$ cat config.mk
export PLATFORM = ihp-sg13g2
export DESIGN_NAME = gray_step_tracker_flat
export DESIGN_NICKNAME = d
export VERILOG_FILES = /design/src/rtl/gray_pkg.sv /design/src/rtl/gray_step_tracker_if.sv /design/src/rtl/gray_to_bin.sv /design/src/rtl/gray_step_tracker.sv /design/src/flat_wrapper.sv
export SDC_FILE = /design/constraint.sdc
export NUM_CORES = 1
export LEC_CHECK = 0
export BUFFER_PORTS_ARGS = -buffer_cell sg13g2_buf_2
export CAP_MARGIN = 40
export CORE_AREA = 18 18 81 84
export DETAILED_ROUTE_END_ITERATION = 6
export DIE_AREA = 0 0 99 102
export PLACE_DENSITY = 0.71
export SYNTH_ARGS = -nofsm -noshare
export SYNTH_HDL_FRONTEND = slang
export SYNTH_SLANG_ARGS = --single-unit
$ cat constraint.sdc
create_clock -name clk -period 1.3 [get_ports clk]
set_clock_uncertainty 0.1 [all_clocks]
set_input_delay 0.13 -clock clk [delete_from_list [all_inputs] [get_ports clk]]
set_output_delay 0.13 -clock clk [all_outputs]
set_load 0.02 [all_outputs]
$ cat src/rtl/gray_pkg.sv
// Shared types and helpers for the Gray step tracker.
// Holds the FSM state type, default widths and bit-level helper functions.
package gray_pkg;

  localparam int W_DEF  = 4;
  localparam int CW_DEF = 8;

  typedef enum logic [1:0] {
    S_IDLE,
    S_TRACK,
    S_RESYNC
  } state_t;

  // Prefix XOR from the MSB down; zero upper bits leave low bits intact.
  function automatic logic [31:0] gray2bin(input logic [31:0] g);
    logic [31:0] b;
    b[31] = g[31];
    for (int i = 30; i >= 0; i--) begin
      b[i] = b[i+1] ^ g[i];
    end
    return b;
  endfunction

  function automatic int popcount(input logic [31:0] v);
    int n;
    n = 0;
    for (int i = 0; i < 32; i++) begin
      n = n + int'(v[i]);
    end
    return n;
  endfunction

endpackage

$ cat src/rtl/gray_step_tracker_if.sv
// Valid/ready stream bundle for the Gray step tracker.
// Input side carries Gray codes; output side carries decoded words.
interface gray_step_tracker_if #(
  parameter int W = gray_pkg::W_DEF
) ();

  logic         in_valid;
  logic         in_ready;
  logic [W-1:0] in_gray;
  logic         out_valid;
  logic         out_ready;
  logic [W-1:0] out_bin;
  logic         step_err;

  modport master (
    output in_valid,
    input  in_ready,
    output in_gray,
    input  out_valid,
    output out_ready,
    input  out_bin,
    input  step_err
  );

  modport slave (
    input  in_valid,
    output in_ready,
    input  in_gray,
    output out_valid,
    input  out_ready,
    output out_bin,
    output step_err
  );

endinterface

$ cat src/rtl/gray_to_bin.sv
// Combinational W-bit Gray-to-binary decoder.
// Each binary bit is the XOR of all Gray bits at or above it.
module gray_to_bin #(
  parameter int W = 4
) (
  input  logic [W-1:0] gray,
  output logic [W-1:0] bin
);

  // Ripple the prefix XOR from the MSB downwards.
  always_comb begin
    bin = '0;
    bin[W-1] = gray[W-1];
    for (int i = W - 2; i >= 0; i--) begin
      bin[i] = bin[i+1] ^ gray[i];
    end
  end

endmodule

$ cat src/rtl/gray_step_tracker.sv
// Gray stream checker: decodes, registers and flags multi-bit steps.
// Optional macro GRAY_TRACK_DIR_EN adds the dir_up output.
module gray_step_tracker
  import gray_pkg::*;
#(
  parameter int W  = W_DEF,
  parameter int CW = CW_DEF
) (
  input  logic          clk,
  input  logic          rst,
  gray_step_tracker_if.slave bus,
  input  logic          clr_err,
  output logic          fault,
`ifdef GRAY_TRACK_DIR_EN
  output logic          dir_up,
`endif
  output logic [CW-1:0] err_count
);

  state_t        state;
  state_t        state_d;
  logic [W-1:0]  prev_gray;
  logic [W-1:0]  dec_bin;
  logic          accept;
  logic          xfer;
  logic          multi;
  logic          illegal;
  logic          ov_q;
  logic [W-1:0]  bin_q;
  logic          err_q;
  logic [CW-1:0] cnt_base;
  logic          cnt_sat;

  gray_to_bin #(.W(W)) u_dec (
    .gray (bus.in_gray),
    .bin  (dec_bin)
  );

  assign bus.in_ready  = !ov_q || bus.out_ready;
  assign bus.out_valid = ov_q;
  assign bus.out_bin   = bin_q;
  assign bus.step_err  = err_q;

  assign accept = bus.in_valid && bus.in_ready;
  assign xfer   = ov_q && bus.out_ready;
  assign multi  = popcount(32'(prev_gray ^ bus.in_gray)) > 1;

  assign cnt_base = clr_err ? '0 : err_count;
  assign cnt_sat  = &cnt_base;

  // State register.
  always_ff @(posedge clk or posedge rst) begin
    if (rst) state <= S_IDLE;
    else     state <= state_d;
  end

  // Next state; only a tracked accept can be illegal.
  always_comb begin
    state_d = state;
    illegal = 1'b0;
    if (accept) begin
      unique case (state)
        S_IDLE:   state_d = S_TRACK;
        S_TRACK: begin
          illegal = multi;
          state_d = multi ? S_RESYNC : S_TRACK;
        end
        S_RESYNC: state_d = S_TRACK;
        default:  state_d = S_IDLE;
      endcase
    end
  end

  // Last accepted code, the reference for the next step check.
  always_ff @(posedge clk or posedge rst) begin
    if (rst)         prev_gray <= '0;
    else if (accept) prev_gray <= bus.in_gray;
  end

  // One-entry output stage; held while downstream stalls.
  always_ff @(posedge clk or posedge rst) begin
    if (rst) begin
      ov_q  <= 1'b0;
      bin_q <= '0;
      err_q <= 1'b0;
    end else if (accept) begin
      ov_q  <= 1'b1;
      bin_q <= dec_bin;
      err_q <= illegal;
    end else if (xfer) begin
      ov_q  <= 1'b0;
    end
  end

  // Sticky fault and saturating counter; clear lands before increment.
  always_ff @(posedge clk or posedge rst) begin
    if (rst) begin
      fault     <= 1'b0;
      err_count <= '0;
    end else begin
      fault     <= illegal || (fault && !clr_err);
      err_count <= (illegal && !cnt_sat) ? cnt_base + CW'(1) : cnt_base;
    end
  end

`ifdef GRAY_TRACK_DIR_EN
  logic [W-1:0] prev_bin;
  logic         up;

  assign prev_bin = W'(gray2bin(32'(prev_gray)));
  assign up = (state == S_TRACK) && !multi &&
              (dec_bin == prev_bin + W'(1));

  // Direction flag travels with the decoded word.
  always_ff @(posedge clk or posedge rst) begin
    if (rst)         dir_up <= 1'b0;
    else if (accept) dir_up <= up;
  end
`endif

endmodule

$ cat src/flat_wrapper.sv
// flat-port wrapper written by rule: the top's interface ports become plain ports
module gray_step_tracker_flat import gray_pkg::*;
#(
  parameter int W  = W_DEF,
  parameter int CW = CW_DEF
)
  (clk, rst, clr_err, fault, err_count, bus_in_valid, bus_in_ready, bus_in_gray, bus_out_valid, bus_out_ready, bus_out_bin, bus_step_err);
  gray_step_tracker_if #(.W(W)) bus_i ();
  input  logic clk;
  input  logic rst;
  input  logic clr_err;
  output logic fault;
  output logic [CW-1:0] err_count;
  input wire logic [$bits(bus_i.in_valid)-1:0] bus_in_valid;
  output wire logic [$bits(bus_i.in_ready)-1:0] bus_in_ready;
  input wire logic [$bits(bus_i.in_gray)-1:0] bus_in_gray;
  output wire logic [$bits(bus_i.out_valid)-1:0] bus_out_valid;
  input wire logic [$bits(bus_i.out_ready)-1:0] bus_out_ready;
  output wire logic [$bits(bus_i.out_bin)-1:0] bus_out_bin;
  output wire logic [$bits(bus_i.step_err)-1:0] bus_step_err;
  assign bus_i.in_valid = bus_in_valid;
  assign bus_in_ready = bus_i.in_ready;
  assign bus_i.in_gray = bus_in_gray;
  assign bus_out_valid = bus_i.out_valid;
  assign bus_i.out_ready = bus_out_ready;
  assign bus_out_bin = bus_i.out_bin;
  assign bus_step_err = bus_i.step_err;
  gray_step_tracker #(.W(W), .CW(CW)) u_core (.clk(clk), .rst(rst), .bus(bus_i), .clr_err(clr_err), .fault(fault), .err_count(err_count));
endmodule
==> results.cfg, run 1 <==
[route]
post_drt_via_cell_ratio = 5.51
vias = 739
wl_per_cell_um = 23.2
drt_iter0_drc = 61
drcViolationCount = 0
totalWireLength_um = 3110
drtPass1Iterations = 4
drtAntennaViolNets = 0

[placement]
place_ws_ps = -50.2
post-place-cells = 121
place_congestion = 0.473
placed_area_um2 = 2030
hpwl_um = 2400
port_buffers = 24

[sta]
slew_headroom_pct = 90.5
fin_crit_sh_pct = 99.7
hold_violations = 0
drv_slew = 0
fin_ws_ps = 4.21
timing.setup.tns_ps = 0
rsz0062_at_grt = true
timing.hold.ws_ps = 16.0
setup_violations = 0
worst_pin_slew_ps = 239
drv_fanout = 0
fin_crit_ps = 1300
clock.fmax_ghz = 0.772

[yosys]
synthCells = 92
synth_cell_types = 25
synth_mux_area_share_pct = 11.1
synth_comb_area_leader = simple AND/OR/NAND/NOR gates
yosysSeqAreaShare_pct = 54.7
synth_nets = 101
synth_area_um2 = 1790
synth-xor-area-share_pct = 7.29
synth-seq-cells = 20
yosys.area_share.simple_pct = 16.0
synth-compound-area-share_pct = 6.48
ys.flop_type = dfrbpq_1
syn_area_per_cell_um2 = 19.5
ys_warn_count = 1

[cts]
cts_buffer_depth = 2
cts_tree = done
clkTransAtPathRegs_ps = 60
cts_buffers = 5
clock-root-buffer = buf_2
worstSkewPairLatency_ps = 190
ctsHtreeMaxLevel = 2
clock-sinks = 20
postCtsHoldBufs = 0

[critical_path]
cp.arrival_ps = 1270
worstPathCellList = xor2_1 > nand2_2 > a221oi_1 > buf_2 > nand4_1 > mux2_1
cp-start-kind = flop
path_max_fanout = 7
reg2regPathDepth = 6
cp.required_ps = 1280
critical_path.slowest_cell = dfrbpq_2
crit_type = flop to flop
crit_path_max_incr_delay_ps = 200
r2r_setup_slack_ps = 4
cp-end-kind = flop

[floorplan]
rows = 17
fp.dieH_um = 102
taps = 0
core-area_um2 = 4010
dieArea_um2 = 10100
pin_count = 25
start_util_pct = 44.7
die-width_um = 99

[power_and_ir_drop]
seqPwrFrac_pct = 67.7
leakagePower_nw = 127
total_power_mw = 1.44
clock_power_share_pct = 14.0
p_switching_uw = 298
combPwrFrac_pct = 18.3
switching_share_pct = 20.7
internal-power_mw = 1.14
powerDensity_nw_per_um2 = 671
ir_worst_vdd_v = 0.00553

[run_status]
status = finished, final reports clean

[worst_hold_path]
hp-class = input pin to flop
holdPathStages = 2

[global_routing]
grt_max_degree = 9
grt_overflow_total = 0
antenna_found_initial = 0
grt.total_usage_pct = 4.72
grt_pass1_vias = 814
grt_first_pass_wirelength_um = 5110

[cells_and_area]
nFillCells = 236
fin_util_pct = 53.5
antenna_cells = 0
stdcell_count = 134
syn2layout_area_growth_pct = 19.6
final_net_count = 145
fin_area_um2 = 2140
drive_gt1_share_pct = 29.9

[flow_run]
maxCapViolCount = 0
==> Yosys cell counts (2+ instances only) <==
library cell | n | area share [%]
xnor2_1 | 5 | 4.0
nand2_2 | 2 | 1.2
nor2b_1 | 3 | 1.5
buf_1 | 2 | 0.81
nand4_1 | 5 | 3.0
and2_1 | 3 | 1.5
nand2_1 | 4 | 1.6
dfrbpq_1 | 20 | 55
mux2_1 | 11 | 11
nand3_1 | 2 | 1.0
xor2_1 | 4 | 3.2
nor2_1 | 5 | 2.0
o21ai_1 | 6 | 3.0
nand2b_1 | 4 | 2.0
inv_1 | 6 | 1.8
==> logic make-up (layout without fill, tap and decap cells) <==
family,after synthesis,after routing
flops,20,20
xor+xnor,9,9
mux,11,11
buf+inv,10,52
compound gates,11,11
simple gates,31,31
==> cells in the final DEF, fill, tap and decap left out <==
cell      count
a21o_1        1
a21oi_1       1
a21oi_2       1
a221oi_1      1
a22oi_1       1
and2_1        3
and2_2        1
and3_1        1
and3_2        1
buf_1        16
buf_2        30
dfrbpq_1     16
dfrbpq_2      4
inv_1         6
mux2_1       11
nand2_1       4
nand2_2       2
nand2b_1      4
nand3_1       2
nand4_1       5
nor2_1        4
nor2_2        1
nor2b_1       3
o21ai_1       6
xnor2_1       5
xor2_1        4
==> area by class of cell <==
type	count	area [µm²]	share of cell area (%)
sequential	20	987	46.0
inverter	6	32.7	1.52
timing repair buffer	41	343	16.0
multi-input combinational	62	737	34.3
clock buffer	5	45.4	2.12
==> critical path: cells and delay by family (launching register included) <==
| family | cells | cell delay (ps) |
|---|---|---|
| mux | 1 | 160 |
| xor+xnor | 1 | 150 |
| simple gates | 2 | 200 |
| flops | 1 | 200 |
| buf+inv | 1 | 160 |
| compound gates | 1 | 200 |
==> sequential cells by signal, summed over array words and instances (netlist names) <==
signal	flops
u_core.bus.out_bin	4
u_core.state	2
u_core.prev_gray	3
u_core.bus.step_err	1
u_core.fault	1
u_core.bus.out_valid	1
u_core.err_count	8
==> timing repair <==
action / CTS / global route
hold endpoints to repair: 0 / 0
setup buffers: 7 / 3
setup endpoints to repair: 6 / 9
gates resized for setup: 1 / 4
pin swaps: 3 / 8
==> metal layers <==
layer / up-vias / share of wire, % / GRT usage [%] / wire length, µm
Metal5: - / 0 / 0 / 0
Metal2: 320 / 55 / 12.0 / 1700
Metal1: 413 / - / - / -
Metal4: 0 / 0.90 / 0 / 28
Metal3: 6 / 44 / 7.36 / 1380
==> power by group through the flow <==
stage | registers [mW] | logic (mW) | clock network, mW
floorplan | 1.01 | 0.135 | 0
global placement | 0.982 | 0.242 | 0
detailed placement | 0.984 | 0.246 | 0
CTS | 0.971 | 0.261 | 0.209
global route | 0.979 | 0.291 | 0.233
finish | 0.974 | 0.264 | 0.201
==> worst paths after layout <==
| kind | startpoint | endpoint |
|---|---|---|
| max | u_core.prev_gray[1] | u_core.err_count[4] |
| min | clr_err | u_core.fault |
| max reg2reg | u_core.prev_gray[1] | u_core.err_count[4] |
| min reg2reg | u_core.bus.out_bin[2] | u_core.bus.out_bin[2] |
| max in group asynchronous | rst | u_core.bus.out_bin[1] |
| min in group asynchronous | rst | u_core.err_count[6] |
Power figures use the tool's default switching activity.
==> run 2, diff against run 1 <==
--- a/config.mk
+++ b/config.mk
@@ -5,12 +5,14 @@
 export SDC_FILE = /design/constraint.sdc
 export NUM_CORES = 1
 export LEC_CHECK = 0
+export ABC_CLOCK_PERIOD_IN_PS = 1300
 export BUFFER_PORTS_ARGS = -buffer_cell sg13g2_buf_2
 export CAP_MARGIN = 40
 export CORE_AREA = 18 18 81 84
 export DETAILED_ROUTE_END_ITERATION = 6
 export DIE_AREA = 0 0 99 102
 export PLACE_DENSITY = 0.71
+export REMOVE_ABC_BUFFERS = 1
 export SYNTH_ARGS = -nofsm -noshare
 export SYNTH_HDL_FRONTEND = slang
 export SYNTH_SLANG_ARGS = --single-unit
==> run 2 against run 1 <==
Net effect: global-route usage decreased by 0.41 points; first-iteration DRC count decreased by 43%; via count decreased by 3.5%; critical path depth increased by 1; die area unchanged; final area decreased by 2.5%; flip-flop and latch count unchanged; non-clock buffer count decreased by 7; critical endpoint is now u_core.err_count[0]; utilization decreased by 1.3 points.
==> results.cfg, run 2 (same netlist as run 1, synthesis figures left out) <==
[run_status]
status = finished, final reports clean

[cts]
clock-root-buffer = buf_2
cts_tree = done
worstSkewPairLatency_ps = 190
clkTransAtPathRegs_ps = 60
postCtsHoldBufs = 0
ctsHtreeMaxLevel = 2
cts_buffer_depth = 2
clock-sinks = 20
cts_buffers = 5

[cells_and_area]
regMostFlops = u_core.err_count
nFillCells = 245
largest_reg_flops = 8
syn2layout_area_growth_pct = 16.7
layout_common_cells = buf_2, dfrbpq_1, mux2_1, buf_1
fin_util_pct = 52.2
multi_input_area_um2 = 737
antenna_cells = 0
final_net_count = 138
drive_gt1_share_pct = 30.7
seqCellArea_um2 = 985
final_common_cell = buf_2

[floorplan]
fp.dieH_um = 102
pin_count = 25
die-width_um = 99
dieArea_um2 = 10100
start_util_pct = 44.7
core-area_um2 = 4010
rows = 17
taps = 0

[critical_path]
cp-end-kind = flop
cp-start-kind = flop
cp.required_ps = 1270
crit_type = flop to flop
path_max_fanout = 8
cp.arrival_ps = 1220

[placement]
hpwl_um = 2240
port_buffers = 24
place_congestion = 0.450

[global_routing]
grt_overflow_total = 0
grt_max_degree = 9
grt_pass1_vias = 740
antenna_found_initial = 0
grt_first_pass_wirelength_um = 4560
grt.total_usage_pct = 4.32

[sta]
fin_crit_sh_pct = 96.2
timing.setup.tns_ps = 0
drv_fanout = 0
slew_headroom_pct = 91.3
timing.hold.ws_ps = 27.2
hold_violations = 0
rsz0062_at_grt = true
fin_crit_ps = 1250
drv_slew = 0
worst_pin_slew_ps = 217
clock.fmax_ghz = 0.800
setup_violations = 0

[route]
drt_iter0_drc = 35
wl_per_cell_um = 23.1
wl_metal3_um = 1110
wl_metal4_um = 28
post_drt_via_cell_ratio = 5.61
wl_metal2_um = 1800
drtPass1Iterations = 4
drcViolationCount = 0
drtAntennaViolNets = 0
totalWireLength_um = 2940
vias = 713

[worst_hold_path]
hp-class = input pin to flop

[flow_run]
maxCapViolCount = 0

[power_and_ir_drop]
powerDensity_nw_per_um2 = 680
leakagePower_nw = 126
ir_worst_vdd_v = 0.00457
run 2: timing repair:
action	CTS	global route
gates resized for setup	0	4
endpoints found under the setup margin	0	7
setup buffers	0	3
run 2: metal layers:
metal,vias to the layer above,global-route usage [%],share of wire (%)
Metal1,399,-,-
Metal3,7,5.87,38
Metal4,0,0,0.95
Metal5,-,0,0
Metal2,307,12.0,61
run 2: path summary, 6_finish.rpt:
kind | start | end | slack (ps) | cells after the start
max in group asynchronous | rst | u_core.bus.out_bin[1] | 640 | 3
setup / recovery | u_core.bus.out_bin[3] | u_core.err_count[0] | 50 | 7
setup reg to reg | u_core.bus.out_bin[3] | u_core.err_count[0] | 50 | 7
hold / removal | bus_in_valid | u_core.bus.out_valid | 30 | 2
hold reg to reg | u_core.bus.out_bin[0] | u_core.bus.out_bin[0] | 190 | 2
min in group asynchronous | rst | u_core.prev_gray[2] | 170 | 2
run 2: area by class of cell:
| class | count | area share, % |
|---|---|---|
| Sequential cell | 20 | 47.1 |
| Multi-Input combinational cell | 62 | 35.2 |
| Timing Repair Buffer | 34 | 14.0 |
| Clock buffer | 5 | 2.17 |
| Inverter | 6 | 1.56 |
run 2: per-stage QoR:
stage          area (µm²)  setup WS (ps)  power [mW]  std cells
6_report             2090           49.3        1.42        127
2_1_floorplan        1750           -111        1.13         88
4_1_cts              2060           32.2        1.42        124
3_3_place_gp         2020           83.3        1.22        119
5_1_grt              2090          -36.3        1.49        127
3_5_place_dp         2020           51.6        1.23        119
run 2: where the power goes:
group	total (mW)	switching [mW]	internal (mW)
combinational	0.249	0.136	0.113
clock	0.200	0.124	0.0766
sequential	0.973	0.0312	0.942
run 2: worst max-delay path: stages, from the launching register on:
cell      delay, ps
dfrbpq_2        210
xor2_1          140
nand2_2          80
a221oi_1        170
buf_2           150
buf_1           100
mux2_1          160
inv_1            30
==> run 3, diff against run 2 <==
--- a/config.mk
+++ b/config.mk
@@ -8,9 +8,9 @@
 export ABC_CLOCK_PERIOD_IN_PS = 1300
 export BUFFER_PORTS_ARGS = -buffer_cell sg13g2_buf_2
 export CAP_MARGIN = 40
-export CORE_AREA = 18 18 81 84
+export CORE_AREA = 20 20 83 86
 export DETAILED_ROUTE_END_ITERATION = 6
-export DIE_AREA = 0 0 99 102
+export DIE_AREA = 0 0 103 106
 export PLACE_DENSITY = 0.71
 export REMOVE_ABC_BUFFERS = 1
 export SYNTH_ARGS = -nofsm -noshare
==> run 3 against run 2 <==
Net effect: clock power barely moved; final cell count decreased by 0.79%; register-to-register slack about the same; sequential share of layout area up 0.16 points; sequential power about the same; die area grew 8.1%; final area down 0.35%; hold slack worse by 5.7 ps; combinational power down 2%; non-clock buffer count shrank 1; critical path type unchanged; largest cell class unchanged.
==> results.cfg, run 3 (same netlist as run 1, synthesis figures left out) <==
[global_routing]
grt_overflow_total = 0
grt_max_degree = 9
grt_pass1_vias = 736
antenna_found_initial = 0
grt.total_usage_pct = 4.07
grt_first_pass_wirelength_um = 4580

[floorplan]
taps = 0
die-width_um = 103
rows = 16
start_util_pct = 47.5
core-area_um2 = 3770
dieArea_um2 = 10900
pin_count = 25
fp.dieH_um = 106

[critical_path]
cp_top_family = simple AND/OR/NAND/NOR gates
crit_path_max_incr_delay_ps = 200
r2r_setup_slack_ps = 40
cp-start-kind = flop
cp-end-kind = flop
path_buf_inv = 1
path_max_fanout = 8
crit_type = flop to flop
cp.arrival_ps = 1230
critical_path.slowest_cell = dfrbpq_2
cp.required_ps = 1280
worstPathCellList = xor2_1 > nor2_2 > a221oi_1 > buf_2 > nand4_1 > mux2_1

[placement]
port_buffers = 24
hpwl_um = 2330
place_congestion = 0.480
place_ws_ps = 60.6

[sta]
worst_pin_slew_ps = 232
drv_fanout = 0
fin_ws_ps = 44.2
drv_slew = 0
timing.hold.ws_ps = 21.5
hold_violations = 0
timing.setup.tns_ps = 0
fin_crit_sh_pct = 96.6
fin_crit_ps = 1260
rsz0062_at_grt = true
setup_violations = 0
clock.fmax_ghz = 0.796
slew_headroom_pct = 90.7

[route]
totalWireLength_um = 2970
wl_per_cell_um = 23.6
drcViolationCount = 0
post_drt_via_cell_ratio = 5.74
drtPass1Iterations = 4
vias = 723
drtAntennaViolNets = 0
drt_iter0_drc = 26

[cells_and_area]
syn2layout_area_growth_pct = 16.3
final_common_cell = buf_2
multi_input_area_um2 = 737
drive_gt1_share_pct = 31.0
nFillCells = 212
antenna_cells = 0
largest_reg_flops = 8
regMostFlops = u_core.err_count
layout_common_cells = buf_2, dfrbpq_1, mux2_1, buf_1
final_net_count = 137
seqCellArea_um2 = 985

[power_and_ir_drop]
powerDensity_nw_per_um2 = 680
switching_share_pct = 20.3
leakagePower_nw = 115
internal-power_mw = 1.13
ir_worst_vdd_v = 0.00431
seqPwrFrac_pct = 68.7
combPwrFrac_pct = 17.3
clock_power_share_pct = 14.0
p_switching_uw = 288

[run_status]
status = finished, final reports clean

[cts]
clock-sinks = 20
clkTransAtPathRegs_ps = 60
clock-root-buffer = buf_2
cts_buffer_depth = 2
cts_tree = done
cts_buffers = 5
ctsHtreeMaxLevel = 2
worstSkewPairLatency_ps = 190
postCtsHoldBufs = 0

[flow_run]
maxCapViolCount = 0

[worst_hold_path]
hp-class = input pin to flop
==> run 3: changes by cell type in the layout (fill, tap and decap cells not counted), sizes merged <==
cell / previous run / this run
buf: 39 / 38
==> run 3: path summary, 6_finish.rpt <==
| check | startpoint | endpoint | depth (start not counted) |
|---|---|---|---|
| max in group asynchronous | rst | u_core.bus.out_valid | 3 |
| setup reg to reg | u_core.prev_gray[0] | u_core.err_count[4] | 6 |
| setup / recovery | u_core.prev_gray[0] | u_core.err_count[4] | 6 |
| hold / removal | bus_in_valid | u_core.bus.out_valid | 2 |
| hold reg to reg | u_core.bus.out_bin[2] | u_core.bus.out_bin[2] | 2 |
| min in group asynchronous | rst | u_core.prev_gray[2] | 2 |
==> run 3: stage by stage <==
step	std cells	utilization, %	instance area (µm²)	total power [mW]
CTS	124	54.6	2060	1.42
finish	126	55.2	2080	1.42
global route	126	55.2	2080	1.48
floorplan	88	-	1750	1.13
global placement	119	53.4	2020	1.22
detailed placement	119	53.4	2020	1.23
==> run 3: layout make-up <==
class                           count  area share [%]
Sequential cell                    20            47.3
Multi-Input combinational cell     62            35.3
Timing Repair Buffer               33            13.7
Clock buffer                        5            2.18
Inverter                            6            1.57
==> run 3: per-layer routing <==
layer | vias up | GRT usage (%) | wire [µm] | share of wire [%]
Metal1 | 396 | - | - | -
Metal2 | 325 | 11.5 | 1740 | 58
Metal3 | 2 | 5.63 | 1230 | 41
Metal4 | 0 | 0 | 2 | 0.067
Metal5 | - | 0 | 0 | 0
==> run 3: what timing repair did <==
item                                    4_1_cts  5_1_grt
setup buffers                                 0        2
endpoints found under the setup margin        0        8
resized for setup                             0        4
==> run 3: power groups by stage <==
stage	sequential, mW	combinational [mW]	clock [mW]
floorplan	1.01	0.122	0
global placement	0.981	0.239	0
detailed placement	0.984	0.241	0
CTS	0.970	0.244	0.204
global route	0.979	0.273	0.231
finish	0.973	0.245	0.199
==> run 3: worst register-to-register path, stage delays in order (launching register included) <==
cell	delay (ps)
dfrbpq_2	200
xor2_1	160
nor2_2	80
a221oi_1	150
buf_2	150
nand4_1	140
mux2_1	160
